File: src/rtl/fir_pkg.sv
// Shared definitions for the FIR filter: controller state encoding, default
// tap count and the default coefficient set.
//
// FIR_COEF is a 16-tap symmetric low-pass in Q1.15. Element k is the weight
// applied to x[n-k]. The coefficients sum to 31900, which is below 1.0, so a
// full-scale DC input cannot saturate the output.
package fir_pkg;

    typedef enum logic [1:0] {
        ST_IDLE  = 2'd0,
        ST_MAC   = 2'd1,
        ST_ROUND = 2'd2,
        ST_OUT   = 2'd3
    } fir_state_e;

    localparam int FIR_TAPS   = 16;
    localparam int FIR_COEF_W = 16;

    // In the concatenation the leftmost item is element [15]. The set is
    // symmetric, so the listing reads the same in either direction.
    localparam logic [FIR_TAPS-1:0][FIR_COEF_W-1:0] FIR_COEF = {
        -16'sd100, -16'sd250, 16'sd0,    16'sd800,
         16'sd2000, 16'sd3400, 16'sd4700, 16'sd5400,
         16'sd5400, 16'sd4700, 16'sd3400, 16'sd2000,
         16'sd800,  16'sd0,   -16'sd250, -16'sd100
    };

endpackage

File: src/rtl/fir_mac.sv
// Multiply-accumulate datapath for the FIR filter.
//
// Ports:
//   clk_i     system clock (rising edge)
//   reset_ni  asynchronous active-low reset; clears the accumulator
//   clear_i   synchronous accumulator clear; takes priority over en_i
//   en_i      adds sample_i * coef_i to the accumulator
//   sample_i  signed sample operand
//   coef_i    signed Q1.(COEF_W-1) coefficient operand
//   acc_o     signed accumulator value
module fir_mac #(
    parameter int DATA_W = 16,
    parameter int COEF_W = 16,
    parameter int ACC_W  = DATA_W + COEF_W + 4
) (
    input  logic                     clk_i,
    input  logic                     reset_ni,
    input  logic                     clear_i,
    input  logic                     en_i,
    input  logic signed [DATA_W-1:0] sample_i,
    input  logic signed [COEF_W-1:0] coef_i,
    output logic signed [ACC_W-1:0]  acc_o
);

    localparam int PROD_W = DATA_W + COEF_W;

    logic signed [PROD_W-1:0] prod;
    logic signed [ACC_W-1:0]  acc_q;
    logic signed [ACC_W-1:0]  acc_d;

    assign prod = sample_i * coef_i;

    always_comb begin
        acc_d = acc_q;
        if (clear_i) begin
            acc_d = '0;
        end else if (en_i) begin
            // Sign-extend the product. The clog2(TAPS) guard bits above the
            // product width keep a full-length sum from overflowing.
            acc_d = acc_q + {{(ACC_W-PROD_W){prod[PROD_W-1]}}, prod};
        end
    end

    always_ff @(posedge clk_i or negedge reset_ni) begin
        if (!reset_ni) begin
            acc_q <= '0;
        end else begin
            acc_q <= acc_d;
        end
    end

    assign acc_o = acc_q;

endmodule

File: src/rtl/fir_filter.sv
// Sequential single-multiplier FIR filter, one result per accepted sample.
//
// Ports:
//   clk_i           system clock (rising edge)
//   reset_ni        asynchronous active-low reset
//   sample_valid_i  one-cycle strobe: a new sample is on sample_i
//   sample_i        signed input sample
//   clear_i         synchronous flush of the delay line; aborts any computation
//   data_o          filtered sample, held until the next result
//   valid_o         one-cycle pulse while data_o carries a new result
//   busy_o          high whenever the controller is not idle
//   overrun_o       sticky flag: a sample arrived while busy and was dropped
//
// State table:
//   state    | meaning
//   ST_IDLE  | waiting for a sample; writes it into the delay line on arrival
//   ST_MAC   | one tap per cycle, k = 0..TAPS-1, reads x[(wr_ptr-k) mod TAPS]
//   ST_ROUND | round, shift and saturate the accumulator into data_o
//   ST_OUT   | valid_o high; advance wr_ptr
module fir_filter
    import fir_pkg::*;
#(
    parameter int                             TAPS   = FIR_TAPS,
    parameter int                             DATA_W = 16,
    parameter int                             COEF_W = FIR_COEF_W,
    parameter logic [TAPS-1:0][COEF_W-1:0]    COEF   = FIR_COEF
) (
    input  logic                     clk_i,
    input  logic                     reset_ni,
    input  logic                     sample_valid_i,
    input  logic signed [DATA_W-1:0] sample_i,
    input  logic                     clear_i,
    output logic signed [DATA_W-1:0] data_o,
    output logic                     valid_o,
    output logic                     busy_o,
    output logic                     overrun_o
);

    localparam int PTR_W = $clog2(TAPS);
    localparam int ACC_W = DATA_W + COEF_W + $clog2(TAPS);

    localparam logic [PTR_W-1:0]        LAST    = PTR_W'(TAPS - 1);
    localparam logic signed [ACC_W-1:0] RND_K   = ACC_W'(64'sd1 <<< (COEF_W - 2));
    localparam logic signed [ACC_W-1:0] SAT_MAX = ACC_W'((64'sd1 <<< (DATA_W - 1)) - 64'sd1);
    localparam logic signed [ACC_W-1:0] SAT_MIN = ACC_W'(-(64'sd1 <<< (DATA_W - 1)));

    fir_state_e               state_q, state_d;
    logic [PTR_W-1:0]         k_q, k_d;
    logic [PTR_W-1:0]         rd_ptr_q, rd_ptr_d;
    logic [PTR_W-1:0]         wr_ptr_q;
    logic signed [DATA_W-1:0] line_q [TAPS];
    logic signed [DATA_W-1:0] data_q, data_d;
    logic                     valid_q, valid_d;
    logic                     overrun_q, overrun_d;

    logic                     mac_clr;
    logic                     mac_en;
    logic                     wr_en;
    logic                     ptr_adv;

    logic signed [ACC_W-1:0]  acc;
    logic signed [ACC_W-1:0]  acc_rnd;
    logic signed [ACC_W-1:0]  acc_shr;
    logic signed [DATA_W-1:0] data_sat;

    fir_mac #(
        .DATA_W (DATA_W),
        .COEF_W (COEF_W),
        .ACC_W  (ACC_W)
    ) u_mac (
        .clk_i    (clk_i),
        .reset_ni (reset_ni),
        .clear_i  (mac_clr),
        .en_i     (mac_en),
        .sample_i (line_q[rd_ptr_q]),
        .coef_i   ($signed(COEF[k_q])),
        .acc_o    (acc)
    );

    // Round half up, then drop the Q1.(COEF_W-1) fraction bits.
    always_comb begin
        acc_rnd = acc + RND_K;
        acc_shr = acc_rnd >>> (COEF_W - 1);
        if (acc_shr > SAT_MAX) begin
            data_sat = {1'b0, {(DATA_W-1){1'b1}}};
        end else if (acc_shr < SAT_MIN) begin
            data_sat = {1'b1, {(DATA_W-1){1'b0}}};
        end else begin
            data_sat = acc_shr[DATA_W-1:0];
        end
    end

    always_comb begin
        state_d   = state_q;
        k_d       = k_q;
        rd_ptr_d  = rd_ptr_q;
        data_d    = data_q;
        valid_d   = 1'b0;
        overrun_d = overrun_q;
        mac_clr   = 1'b0;
        mac_en    = 1'b0;
        wr_en     = 1'b0;
        ptr_adv   = 1'b0;

        if (clear_i) begin
            // The flush wins over everything. A sample in the same cycle is
            // dropped silently, and data_o keeps its last value.
            state_d   = ST_IDLE;
            k_d       = '0;
            rd_ptr_d  = '0;
            mac_clr   = 1'b1;
            overrun_d = 1'b0;
        end else begin
            if (sample_valid_i && (state_q != ST_IDLE)) begin
                overrun_d = 1'b1;
            end
            case (state_q)
                ST_IDLE: begin
                    if (sample_valid_i) begin
                        wr_en    = 1'b1;
                        mac_clr  = 1'b1;
                        k_d      = '0;
                        rd_ptr_d = wr_ptr_q;
                        state_d  = ST_MAC;
                    end
                end
                ST_MAC: begin
                    mac_en   = 1'b1;
                    // Walk backwards through the circular line, newest sample first.
                    rd_ptr_d = (rd_ptr_q == '0) ? LAST : rd_ptr_q - 1'b1;
                    if (k_q == LAST) begin
                        state_d = ST_ROUND;
                    end else begin
                        k_d = k_q + 1'b1;
                    end
                end
                ST_ROUND: begin
                    data_d  = data_sat;
                    valid_d = 1'b1;
                    state_d = ST_OUT;
                end
                ST_OUT: begin
                    ptr_adv = 1'b1;
                    state_d = ST_IDLE;
                end
                default: begin
                    state_d = ST_IDLE;
                end
            endcase
        end
    end

    always_ff @(posedge clk_i or negedge reset_ni) begin
        if (!reset_ni) begin
            state_q   <= ST_IDLE;
            k_q       <= '0;
            rd_ptr_q  <= '0;
            data_q    <= '0;
            valid_q   <= 1'b0;
            overrun_q <= 1'b0;
        end else begin
            state_q   <= state_d;
            k_q       <= k_d;
            rd_ptr_q  <= rd_ptr_d;
            data_q    <= data_d;
            valid_q   <= valid_d;
            overrun_q <= overrun_d;
        end
    end

    always_ff @(posedge clk_i or negedge reset_ni) begin
        if (!reset_ni) begin
            wr_ptr_q <= '0;
            for (int i = 0; i < TAPS; i++) begin
                line_q[i] <= '0;
            end
        end else if (clear_i) begin
            wr_ptr_q <= '0;
            for (int i = 0; i < TAPS; i++) begin
                line_q[i] <= '0;
            end
        end else begin
            if (wr_en) begin
                line_q[wr_ptr_q] <= sample_i;
            end
            if (ptr_adv) begin
                wr_ptr_q <= (wr_ptr_q == LAST) ? '0 : wr_ptr_q + 1'b1;
            end
        end
    end

    assign data_o    = data_q;
    assign valid_o   = valid_q;
    assign busy_o    = (state_q != ST_IDLE);
    assign overrun_o = overrun_q;

endmodule

File: config.mk
export PLATFORM = asap7
export DESIGN_NAME = fir_filter
export DESIGN_NICKNAME = d
export VERILOG_FILES = /design/src/rtl/fir_pkg.sv /design/src/rtl/fir_mac.sv /design/src/rtl/fir_filter.sv
export SDC_FILE = /design/constraint.sdc
export NUM_CORES = 1
export LEC_CHECK = 0
export ABC_CLOCK_PERIOD_IN_PS = 2340
export BUFFER_PORTS_ARGS = -buffer_cell BUFx2_ASAP7_75t_R
export CAP_MARGIN = 20
export CORE_MARGIN = 1
export CORE_UTILIZATION = 54
export CORNER = BC
export CTS_CLUSTER_SIZE = 24
export DETAILED_ROUTE_END_ITERATION = 10
export PLACE_DENSITY_LB_ADDON = 0.1
export RECOVER_POWER = 100
export REMOVE_ABC_BUFFERS = 1
export SLEW_MARGIN = 40
export SYNTH_ARGS = -nofsm -noshare
export SYNTH_HDL_FRONTEND = slang
export SYNTH_SLANG_ARGS = --single-unit
File: constraint.sdc
# times in ps, capacitances in fF
create_clock -name clk_i -period 2340 [get_ports clk_i]
set_input_delay 0 -clock clk_i [delete_from_list [all_inputs] [get_ports clk_i]]
set_output_delay 0 -clock clk_i [all_outputs]
set_load 10 [all_outputs]
==> out/qor.yml, run 1 <==
cts_tree: "done"
tightest_slew_ps: 270
avgSynthCellArea_um2: 0.137
root_buffer: "BUFx8"
grt_usage_pct: 13.1
port_buffers: 38
numCtsBuffers: 19
pre_cts_ws_ps: 1122
crit_path_max_fanout: 60
cts.sinks: 323
setup_slack_ps: 1001
dieArea_um2: 837
report.final.hold_viol_count: 0
wirelength_um: 9160
fin_crit_ps: 1339
dpl.hpwl_um: 6230
core_um2: 719
diodes: 0
drt_iter0_drc: 619
clkTransAtPathRegs_ps: 14
cts_max_level: 1
ys_seq_area_share_pct: 31.2
grt_max_degree: 138
routabilityCongestion: 0.587
rrSetupSlack_ps: 1001
status: "finished clean"
hold_depth: 4
clockBufferDepth: 3
finalSetupTns_ps: 0
yosys.area.top_type: "DFFASRHQNx1"
synthesis.area_um2: 392
synthArstFlopShare_pct: 100
hold_path.class: "input pin to register"
finalMaxSlewViolations: 0
cp_slowest_cell: "BUFx2"
path_class: "register to register"
synth_seq_cells: 323
critPathLaunchType: "register"
first_pass_iters: 4
drc: 0
reg2regPathDepth: 39
synth_cell_types: 49
layout_worst_path_cycle_share_pct: 57.2
routedWlPerCell_um: 2.71
pin_count: 39
setup_viol: 0
slowest_delay_ps: 90
cts_setup_buffers: 0
rows: 99
initial_utilization_pct: 54.5
min_to: "line_q[131]"
syn_inst: 2856
drt-vias-per-instance: 8.14
via_count: 27500
hp-start: "sample_i[3]"
nets: 3296
slew_headroom_pct: 15.6
r2r-end: "u_mac.acc_o[35]"
synth_ff_type: "DFFASRHQNx1"
cpMostUsedCell: "OA211x2"
ant_nets: 0
grt_pass1_wl_um: 14100
overflow: 0
fill_cells: 3780
die_h_um: 28.9
regToRegStartpoint: "rd_ptr_q[0]"
synth_top_area_share_pct: 31.2
hold_buffers: 57
drv_cap: 0
drive_gt1_share_pct: 29.4
rsz0062_at_grt: "false"
end_kind: "register"
critPathRequiredTime_ps: 2403
area_growth_pct: 6.26
crit_arrival_ps: 1402
worstSkewPairLatency_ps: 74
fp.dieW_um: 28.9
yosys_warnings: 1
fin_skew_ps: 10.8
yosys-top-cells-area: "DFFASRHQNx1, OAI22x1, FAx1"
grt_pass1_vias: 24900
fmax_mhz: 747
synth_stat cells, types with 65 or more instances:
library cell	count
BUFx2	199
AND2x2	207
OA211x2	109
FAx1	151
AO21x1	151
DFFASRHQNx1	323
OAI21x1	103
AND3x1	68
NOR2x1	65
OA21x2	103
NAND2x1	183
XNOR2x2	148
OAI22x1	262
OR3x1	68
INVx1	361
worst max-delay path by stage:
stage / startpoint / endpoint / slack [ps] / cells after the start
finish: rd_ptr_q[0] / u_mac.acc_o[35] / 1001 / 39
global route: rd_ptr_q[0] / u_mac.acc_o[35] / 957 / 39
CTS: rd_ptr_q[0] / u_mac.acc_o[35] / 1118 / 39
detailed placement: rd_ptr_q[0] / u_mac.acc_o[35] / 1122 / 39
global placement: rd_ptr_q[2] / u_mac.acc_o[35] / 1129 / 36
floorplan: rd_ptr_q[0] / u_mac.acc_o[35] / 745 / 36
cell families after synthesis:
kind of cell,after synthesis,share of synthesized area [%]
compound gates,857,26.7
simple gates,692,15.8
buf+inv,579,8.27
flops,323,31.2
xor+xnor,213,8.74
fa+ha+maj,191,9.20
other cells,1,0.0112
state kept, by name (all words and copies together), names as in the netlist:
| register | cells |
|---|---|
| data_o | 16 |
| k_q | 4 |
| line_q | 256 |
| overrun_o | 1 |
| rd_ptr_q | 4 |
| state_q | 2 |
| u_mac.acc_o | 35 |
| valid_o | 1 |
| wr_ptr_q | 4 |
routing by layer:
metal	track usage, %	routed length (um)
M5	1.79	181
M2	30.1	3070
M7	0	0
M6	0	0
M3	29.4	4970
M4	2.20	943
area by class of cell:
class	instances	area (um2)	share of cell area (%)
Sequential cell	323	122	29.4
Multi-Input combinational cell	1953	237	56.9
Clock buffer	25	6.42	1.54
Tap cell	248	7.23	1.74
Tie cell	323	14.1	3.39
Clock inverter	6	0.831	0.200
Inverter	363	15.9	3.83
Timing Repair Buffer	142	12.6	3.02
metrics by stage:
step	hold WS, ps	utilization (%)	area (um2)	instances
CTS	1.04	57.6	414	3360
floorplan	-16.9	-	389	2962
finish	8.22	57.9	416	3383
detailed placement	-1.98	56.0	402	3272
global placement	-0.920	55.8	401	3262
global route	5.26	57.9	416	3383
critical path: cells and delay by family (launching register included):
family	cells	cell delay (ps)
AOI/OAI and AO/OA	16	482
buffers and inverters	8	283
adders and majority gates	6	251
and+or+nand+nor	8	172
DFF	1	45
xor gates and xnor gates	1	45
cell usage in the layout, fill, tap and decap left out, types with 25 or more instances in the layout:
| cell | netlist | routed |
|---|---|---|
| AOI21x1 | 25 | 25 |
| XOR2x2 | 59 | 59 |
| AND2x2 | 207 | 207 |
| TIEHIx1 | 1 | 323 |
| FAx1 | 151 | 151 |
| AND3x1 | 68 | 68 |
| OR2x2 | 61 | 61 |
| NAND2x1 | 183 | 183 |
| INVx1 | 361 | 360 |
| OAI21x1 | 103 | 103 |
| OA21x2 | 103 | 103 |
| NOR2x1 | 65 | 65 |
| OA211x2 | 109 | 109 |
| AO32x1 | 26 | 26 |
| XNOR2x2 | 148 | 148 |
| DFFASRHQNx1 | 323 | 323 |
| MAJx2 | 40 | 40 |
| AO21x1 | 151 | 152 |
| BUFx2 | 199 | 113 |
| OAI22x1 | 262 | 262 |
| OR3x1 | 68 | 68 |
Power of run 1 is not shown: default switching activity piles up to over one toggle a cycle in this logic, so the estimate is an artifact.
==> run 2, diff against run 1 <==
--- a/config.mk
+++ b/config.mk
@@ -5,7 +5,7 @@
 export SDC_FILE = /design/constraint.sdc
 export NUM_CORES = 1
 export LEC_CHECK = 0
-export ABC_CLOCK_PERIOD_IN_PS = 2340
+export ABC_CLOCK_PERIOD_IN_PS = 1200
 export BUFFER_PORTS_ARGS = -buffer_cell BUFx2_ASAP7_75t_R
 export CAP_MARGIN = 20
 export CORE_MARGIN = 1
==> constraint.sdc (replaced) <==
# times in ps, capacitances in fF
create_clock -name clk_i -period 1200 [get_ports clk_i]
set_input_delay 0 -clock clk_i [delete_from_list [all_inputs] [get_ports clk_i]]
set_output_delay 0 -clock clk_i [all_outputs]
set_load 10 [all_outputs]
==> run 2 against run 1 <==
Against the previous run: the flow now finishes with violations (capacitance limit, slew limit); setup slack got worse by 970 ps; critical path depth decreased by 2; fmax increased by 14%; cell area increased by 0.18%; clock-buffer cell count increased by 1; via count increased by 0.90%; clock skew decreased by 1.3 ps; sequential share of layout area decreased by 0.052 points; first-iteration DRC count increased by 11%.
==> out/qor.yml, run 2 (same netlist as run 1, synthesis figures left out) <==
drt_iter0_drc: 686
critPathRequiredTime_ps: 1261
grt_max_degree: 103
clkTransAtPathRegs_ps: 17
rsz0062_at_grt: "false"
report.final.hold_viol_count: 0
routabilityCongestion: 0.602
final_common_cell: "INVx1"
dieArea_um2: 837
via_count: 27800
largest_register_ffs: 256
grt_usage_pct: 13.1
largest-register: "line_q"
dpl.hpwl_um: 6370
critPathLaunchType: "register"
layout_common_cells: "INVx1, DFFASRHQNx1, TIEHIx1, OAI22x1, AND2x2"
violations: "capacitance limit, slew limit"
worstSkewPairLatency_ps: 73
ant_nets: 0
cts_tree: "done"
end_kind: "register"
rows: 99
numCtsBuffers: 19
drt-vias-per-instance: 8.20
finalSetupTns_ps: 0
diodes: 0
setup_viol: 0
layout_worst_path_cycle_share_pct: 97.5
initial_utilization_pct: 54.5
cts.sinks: 323
first_pass_iters: 4
core_um2: 719
hold_path.class: "input pin to register"
pin_count: 39
die_h_um: 28.9
drv_cap: 1
fill_cells: 3747
nets: 3299
hold_buffers: 53
tightest_slew_ps: 379
crit_path_max_fanout: 62
routedWlPerCell_um: 2.72
fin_skew_ps: 9.50
fmax_mhz: 854
cts_max_level: 1
crit_arrival_ps: 1232
grt_pass1_vias: 24900
status: "finished, violations left"
slowest_delay_ps: 88
path_class: "register to register"
fp.dieW_um: 28.9
finalMaxSlewViolations: 103
overflow: 0
drive_gt1_share_pct: 29.5
slew_headroom_pct: -18.4
cts_setup_buffers: 0
cts-resized-gates: 0
fin_crit_ps: 1170
cp_slowest_cell: "FAx1"
clockBufferDepth: 3
wirelength_um: 9220
rrSetupSlack_ps: 30
port_buffers: 38
root_buffer: "BUFx8"
area_growth_pct: 6.45
grt_pass1_wl_um: 14000
drc: 0
==> run 2: cell types whose count changed in the layout (fill, tap and decap cells not counted), moves of 2 or more <==
cell    change
BUFx3      +10
INVx3       +2
BUFx6f      +4
BUFx2      -10
==> run 2: worst paths after layout <==
path	from	end	cells after the start
worst max register to register	rd_ptr_q[0]	u_mac.acc_o[35]	37
worst min register to register	line_q[121]	line_q[121]	1
min in group asynchronous	reset_ni	line_q[240]	7
worst min-delay path	sample_valid_i	state_q[0]	5
max in group asynchronous	reset_ni	line_q[124]	9
worst max-delay path	rd_ptr_q[0]	u_mac.acc_o[35]	37
==> run 2: layer usage <==
layer,vias to the layer above,routed length (um),GRT usage (%)
M4,129,945,1.58
M7,-,4,0.0602
M6,2,1,0
M2,16200,3100,30.6
M3,1903,5030,29.4
M5,4,141,1.57
M1,9528,-,-
==> run 2: layout make-up <==
class / count / area, um2 / area share [%]
Timing Repair Buffer: 145 / 13.0 / 3.12
Tie cell: 323 / 14.1 / 3.39
Inverter: 363 / 15.9 / 3.82
Clock inverter: 7 / 0.875 / 0.210
Tap cell: 248 / 7.23 / 1.73
Multi-Input combinational cell: 1953 / 237 / 56.8
Sequential cell: 323 / 122 / 29.4
Clock buffer: 26 / 6.59 / 1.58
==> run 2: worst max-delay path: cells and delay by family (launching register included) <==
family / cells / cell delay [ps]
compound gates: 18 / 478
simple gates: 5 / 114
fa+ha+maj: 5 / 209
buf+inv: 7 / 159
flops: 1 / 53
xor+xnor: 2 / 72
==> run 2: stage by stage <==
| stage | cell area [um2] | hold slack, ps | setup WS [ps] | util [%] | instances |
|---|---|---|---|---|---|
| 2_1_floorplan | 389 | -16.9 | -395 | - | 2962 |
| 3_3_place_gp | 403 | 13.9 | 92.4 | 56.0 | 3278 |
| 3_5_place_dp | 404 | 0.937 | 83.5 | 56.1 | 3283 |
| 4_1_cts | 415 | 0.620 | 77.3 | 57.7 | 3369 |
| 5_1_grt | 417 | 2.67 | 5.28 | 58.0 | 3388 |
| 6_report | 417 | 3.90 | 29.5 | 58.0 | 3388 |
Power of run 2 is left out for the same reason.
